===== config.mk =====
export PLATFORM = asap7
export DESIGN_NAME = core_pipe_cf_arbiter
export DESIGN_NICKNAME = d
export VERILOG_FILES = /design/src/rtl/core_pipe_cf_arbiter.sv
export SDC_FILE = /design/constraint.sdc
export NUM_CORES = 1
export LEC_CHECK = 0
export BUFFER_PORTS_ARGS = -buffer_cell BUFx2_ASAP7_75t_R
export CAP_MARGIN = 20
export CORE_MARGIN = 1
export CORE_UTILIZATION = 30
export CORNER = TC
export CTS_BUF_LIST = BUFx4_ASAP7_75t_R BUFx8_ASAP7_75t_R
export DETAILED_ROUTE_END_ITERATION = 12
export MAX_ROUTING_LAYER = M5
export PLACE_DENSITY_LB_ADDON = 0.08
export SLEW_MARGIN = 20
export SYNTH_ARGS = -nofsm -noshare
export SYNTH_HDL_FRONTEND = slang
export SYNTH_SLANG_ARGS = --single-unit

===== constraint.sdc =====
# times in ps, capacitances in fF
create_clock -name g_clk -period 290 [get_ports g_clk]
set_input_delay 87 -clock g_clk [delete_from_list [all_inputs] [get_ports g_clk]]
set_output_delay 87 -clock g_clk [all_outputs]
set_load 1 [all_outputs]

===== src/rtl/core_pipe_cf_arbiter.sv =====
// Control flow change arbiter: picks the oldest requesting stage and holds one registered request for fetch.
// Optional preemption of a pending request by an older stage: CORE_PIPE_CF_ARB_PREEMPT_EN.
module core_pipe_cf_arbiter #(
  parameter int XLEN       = 64,
  parameter int CF_CAUSE_W = 6
) (
  input  logic                  g_clk,
  input  logic                  g_reset,
  input  logic                  s1_cf_valid,
  input  logic [XLEN-1:0]       s1_cf_target,
  input  logic [CF_CAUSE_W-1:0] s1_cf_cause,
  output logic                  s1_cf_ack,
  input  logic                  s3_cf_valid,
  input  logic [XLEN-1:0]       s3_cf_target,
  input  logic [CF_CAUSE_W-1:0] s3_cf_cause,
  output logic                  s3_cf_ack,
  input  logic                  s4_cf_valid,
  input  logic [XLEN-1:0]       s4_cf_target,
  input  logic [CF_CAUSE_W-1:0] s4_cf_cause,
  output logic                  s4_cf_ack,
  output logic                  f_cf_valid,
  output logic [XLEN-1:0]       f_cf_target,
  output logic [CF_CAUSE_W-1:0] f_cf_cause,
  input  logic                  f_cf_ack,
  output logic                  flush_s1,
  output logic                  flush_s2,
  output logic                  flush_s3
);

  // state | meaning
  // IDLE  | no request held; arbitrate incoming requests
  // BUSY  | request held in registers and presented to fetch until f_cf_ack
  typedef enum logic {IDLE, BUSY} state_t;
  // Encoding order doubles as priority order for the preemption compare.
  typedef enum logic [1:0] {OWN_NONE, OWN_S1, OWN_S3, OWN_S4} owner_t;

  state_t                state;
  owner_t                owner;
  owner_t                winner;
  logic [XLEN-1:0]       win_target;
  logic [CF_CAUSE_W-1:0] win_cause;
  logic                  take_ack;
  logic                  preempt;

  always_comb begin
    winner     = OWN_NONE;
    win_target = '0;
    win_cause  = '0;
    if (s4_cf_valid) begin
      winner     = OWN_S4;
      win_target = s4_cf_target;
      win_cause  = s4_cf_cause;
    end else if (s3_cf_valid) begin
      winner     = OWN_S3;
      win_target = s3_cf_target;
      win_cause  = s3_cf_cause;
    end else if (s1_cf_valid) begin
      winner     = OWN_S1;
      win_target = s1_cf_target;
      win_cause  = s1_cf_cause;
    end
  end

  // A reset cycle must never leak an ack or flush, even if fetch acks.
  assign take_ack = (state == BUSY) && f_cf_ack && !g_reset;

`ifdef CORE_PIPE_CF_ARB_PREEMPT_EN
  assign preempt = (state == BUSY) && !f_cf_ack && (winner > owner);
`else
  assign preempt = 1'b0;
`endif

  always_ff @(posedge g_clk) begin
    if (g_reset) begin
      state       <= IDLE;
      owner       <= OWN_NONE;
      f_cf_valid  <= 1'b0;
      f_cf_target <= '0;
      f_cf_cause  <= '0;
    end else begin
      case (state)
        IDLE: begin
          if (winner != OWN_NONE) begin
            state       <= BUSY;
            owner       <= winner;
            f_cf_valid  <= 1'b1;
            f_cf_target <= win_target;
            f_cf_cause  <= win_cause;
          end
        end
        BUSY: begin
          if (f_cf_ack) begin
            state       <= IDLE;
            owner       <= OWN_NONE;
            f_cf_valid  <= 1'b0;
            f_cf_target <= '0;
            f_cf_cause  <= '0;
          end else if (preempt) begin
            owner       <= winner;
            f_cf_target <= win_target;
            f_cf_cause  <= win_cause;
          end
        end
        default: begin
          state      <= IDLE;
          owner      <= OWN_NONE;
          f_cf_valid <= 1'b0;
        end
      endcase
    end
  end

  assign s1_cf_ack = take_ack && (owner == OWN_S1);
  assign s3_cf_ack = take_ack && (owner == OWN_S3);
  assign s4_cf_ack = take_ack && (owner == OWN_S4);

  // Everything younger than the winning stage is killed.
  assign flush_s1  = take_ack && ((owner == OWN_S3) || (owner == OWN_S4));
  assign flush_s2  = take_ack && ((owner == OWN_S3) || (owner == OWN_S4));
  assign flush_s3  = take_ack && (owner == OWN_S4);

endmodule


After elaboration in Yosys (flattened, before gate mapping)
Index checks and enable logic that the tools add are counted.
- equality and inequality tests: 5
- mux-type cells: 24
- bitwise logic cells: 1
- reductions and logical operators: 10
- operators with widths (kind ; number):
    64-bit two-way mux ; 5
    64-bit case mux with 2 select lines ; 1
    6-bit two-way mux ; 5
    6-bit case mux with 2 select lines ; 1
    2-bit two-way mux ; 4
    1-bit logical AND ; 6
    1-bit two-way mux ; 5
    2-bit == test, second input constant ; 2
    2-bit != test, second input constant ; 2
    1-bit case mux with 2 select lines ; 2
    2-bit case mux with 2 select lines ; 1
    2-bit by 1-bit == test with 1-bit output, second input constant ; 1
    2-bit AND reduction ; 1
    2-bit nonzero test ; 1
    1-bit zero test ; 1
    1-bit logical OR ; 1
    1-bit NOT ; 1
- flip-flop bits (word level): 74
- input port bits: 216
- word-level logic and storage cells: 45

Depth between registers and ports, before layout
- depth after elaboration: 6
- depth in mapped cells: 7

Least setup slack after synthesis
Ideal clock, no wire load.
- kind: input to output
- start point: in f_cf_ack
- end point: out s4_cf_ack
- data arrival time: 190.8 ps
- required time: 203.0 ps
- path slack: 12.2 ps
- stages on the path: 5
- buffers on the path: 1
- cell sequence: INVx1 > OR3x1 > OR3x1 > INVx1 > BUFx2
- cells in the longest elaborated chain, start to end: 3
- RTL lines (item ; RTL line ; source):
    from (decl) ; 24 ; input logic f_cf_ack,
    1-bit logical AND (2 in series) ; 65 ; assign take_ack = (state == BUSY) && f_cf_ack && !g_reset;
    1-bit logical AND ; - ;
    to (decl) ; 20 ; output logic s4_cf_ack,
No other way between the ends.

Worst setup path in the final report
- start point: reg state
- end point: out flush_s3
- cells in the longest elaborated chain, start to end: 3
- RTL lines (item ; RTL line ; source):
    from (decl) ; 37 ; state_t state;
    from (signal assigned) ; 75 ; state <= IDLE;
    from (signal assigned) ; 84 ; state <= BUSY;
    from (signal assigned) ; 93 ; state <= IDLE;
    1-bit logical AND (2 in series) ; 65 ;
    1-bit logical AND ; 120 ; assign flush_s3 = take_ack && (owner == OWN_S4);
    to (decl) ; 27 ; output logic flush_s3
No other way between the ends.

==> out/results.ini <==
[floorplanning]
initial_core_util_pct=30.5
pin_count=293
die_h_um=17.6
dieArea_um2=309
core-area_um2=239
rows=57
fp.dieW_um=17.6

[min_path]
worstHoldPathType=input pin to flip-flop
min_path_cells=3

[critical_path]
arrival_ps=232
required_ps=203
crit_fanout=4
cp_slowest_cell=DFFHQNx1
cp_num_buf_inv=2
worst_path_largest_cell_delay_ps=67
critPathCaptureType=primary output
critPathKind=flip-flop to primary output
critical_path_depth=4
cp_common_cell=OR3x1
worstPathCellList=OR3x1 -> OR3x1 -> INVx1 -> BUFx3
crit_family=simple AND/OR/NAND/NOR gates
critPathLaunchType=flip-flop
reg2regPathDepth=8

[route]
remaining_drc_errors=0
vias_per_cell=6.31
drtAntennaViolNets=0
dr.pass1.iters=2
wl_per_cell_um=2.23
drtIter0Drc=69
routed_wl_mm=2.33
vias=6591

[sta]
final_max_slew_viol_count=0
setup_viol=6
timing.final.crit_period_ps=319
setup_ws_ps=-29.3
rsz0062_at_grt=true
finalCritPeriodShare_pct=110
hold_slack_ps=53.4
finClkSkew_ps=2.85
slew_headroom_pct=62.3
hold_viol_final=0
timing.fmax_mhz=3130
tightest_slew_ps=121

[synthesis]
ys_ff_latch=74
synth_nets=871
ys_types=14
netlist_instances=655
synth.avg_cell_area_um2=0.111
synth_area_um2=72.7
yosysWarnings=1
yosysSeqAreaShare_pct=29.7

[status]
outcome=finished with violations
violations=setup timing

[clock_network]
clock_latency_ps=63
root_buffer=BUFx4
clock_path_buffers=2
clk_pin_slew_ps=23
htreeDepth=3
cts_tree=built
cts_buffers=9
cts_sinks=74

[power]
irDropWorstVdd_mv=2.00
p_leak_uw=0.0859
p_per_area_nw_per_um2=8630

[final_layout]
synthToLayoutAreaGrowth_pct=33.1
final_cells=1044
nets=1141
layout_commonest_cell=BUFx2
layout-drive-gt1-share_pct=60.5
post-route-cell-area_um2=96.8
layout_common_cells=286 x BUFx2, 215 x OA21x2, 74 x INVx1, 74 x DFFHQNx1
diodes=0
final_util_pct=40.6

[placement]
dp.cells=1023
pre_cts_ws_ps=-6.01
portBuffers=292
place_congestion=0.581
place_area_um2=94.5
dp_hpwl_mm=1.71

[global_route]
overflow=0
grt_pass1_vias=6682
grt_util_m2_pct=20.3
grtUsagem3_pct=16.0
track_usage_pct=11.7
grt_first_pass_wirelength_mm=3.48
grt-busiest-layer=M2
grtUsagem4_pct=4.17
grt_start_max_net_pins=74

[run]
drv_cap=0

==> worst min-delay path, cell delays in order <==
cell and delay [ps]:
BUFx2 16, BUFx3 18, NOR2x1 10
==> power breakdown <==
part           internal (µW)  leakage, µW  switching (µW)  total (µW)
logic                    179       0.0675             122         301
registers                333       0.0167            17.8         350
clock network           74.5      0.00170             109         184
total                    586       0.0859             249         836
==> synth_stat cells, drive strengths merged <==
library cell  instances  area [µm²]
AND3                 70        6.12
OA31                  1       0.219
OA21                215        21.9
OR3                   3       0.262
AND2                  3       0.262
OR2                   1      0.0875
BUF                  63        5.90
INV                  78        3.44
NOR2                 73        6.39
AO21                 73        6.39
AND5                  1       0.117
DFFHQN               74        21.6
==> registers in the layout, indices dropped and copies added, names as in the netlist <==
name,flops
f_cf_valid,1
f_cf_cause,6
owner,2
state,1
f_cf_target,64
==> area by class of cell <==
type	instances	area (µm²)
clock buffer	11	1.12
tap	114	3.32
fill	1367	142
timing repair buffer	322	24.9
sequential	74	21.6
clock inverter	5	0.365
inverter	78	3.48
multi-input combinational	440	42.0
==> final timing paths <==
kind	startpoint	endpoint	slack, ps
setup / recovery	state$_SDFF_PP0_	flush_s3	-29
hold / removal	g_reset	owner[1]$_SDFFE_PP0P_	53
setup reg to reg	state$_SDFF_PP0_	f_cf_target[60]$_SDFFE_PP0P_	20
hold reg to reg	f_cf_target[53]$_SDFFE_PP0P_	f_cf_target[53]$_SDFFE_PP0P_	76
==> metrics by stage <==
step	TNS (ps)	power (µW)
global route	-197	871
CTS	-176	846
detailed placement	-11.9	664
floorplan	0	573
finish	-143	836
global placement	-11.3	664
==> cell families (layout without fill, tap and decap cells) <==
group | after synthesis | count (layout) | synth area share, %
AO/OA/AOI/OAI | 289 | 289 | 39.3
AND/OR/NAND/NOR | 151 | 151 | 18.2
buffers and inverters | 141 | 416 | 12.9
flip-flops | 74 | 74 | 29.7
==> per-layer routing <==
layer | vias to the layer above | wire (µm)
M7 | - | 0
M6 | 0 | 0
M5 | 0 | 178
M4 | 164 | 254
M3 | 450 | 956
M2 | 3244 | 935
M1 | 2733 | -
==> what timing repair did <==
| action | in CTS | in global routing |
|---|---|---|
| endpoints found under the setup margin | 6 | 6 |
| setup buffers | 3 | 2 |
| pin swaps | 2 | 0 |
| hold buffers | 0 | 0 |
| hold endpoints to repair | 0 | 0 |
| gates resized for setup | 8 | 2 |
No activity file was read; power rests on OpenSTA's default activity.
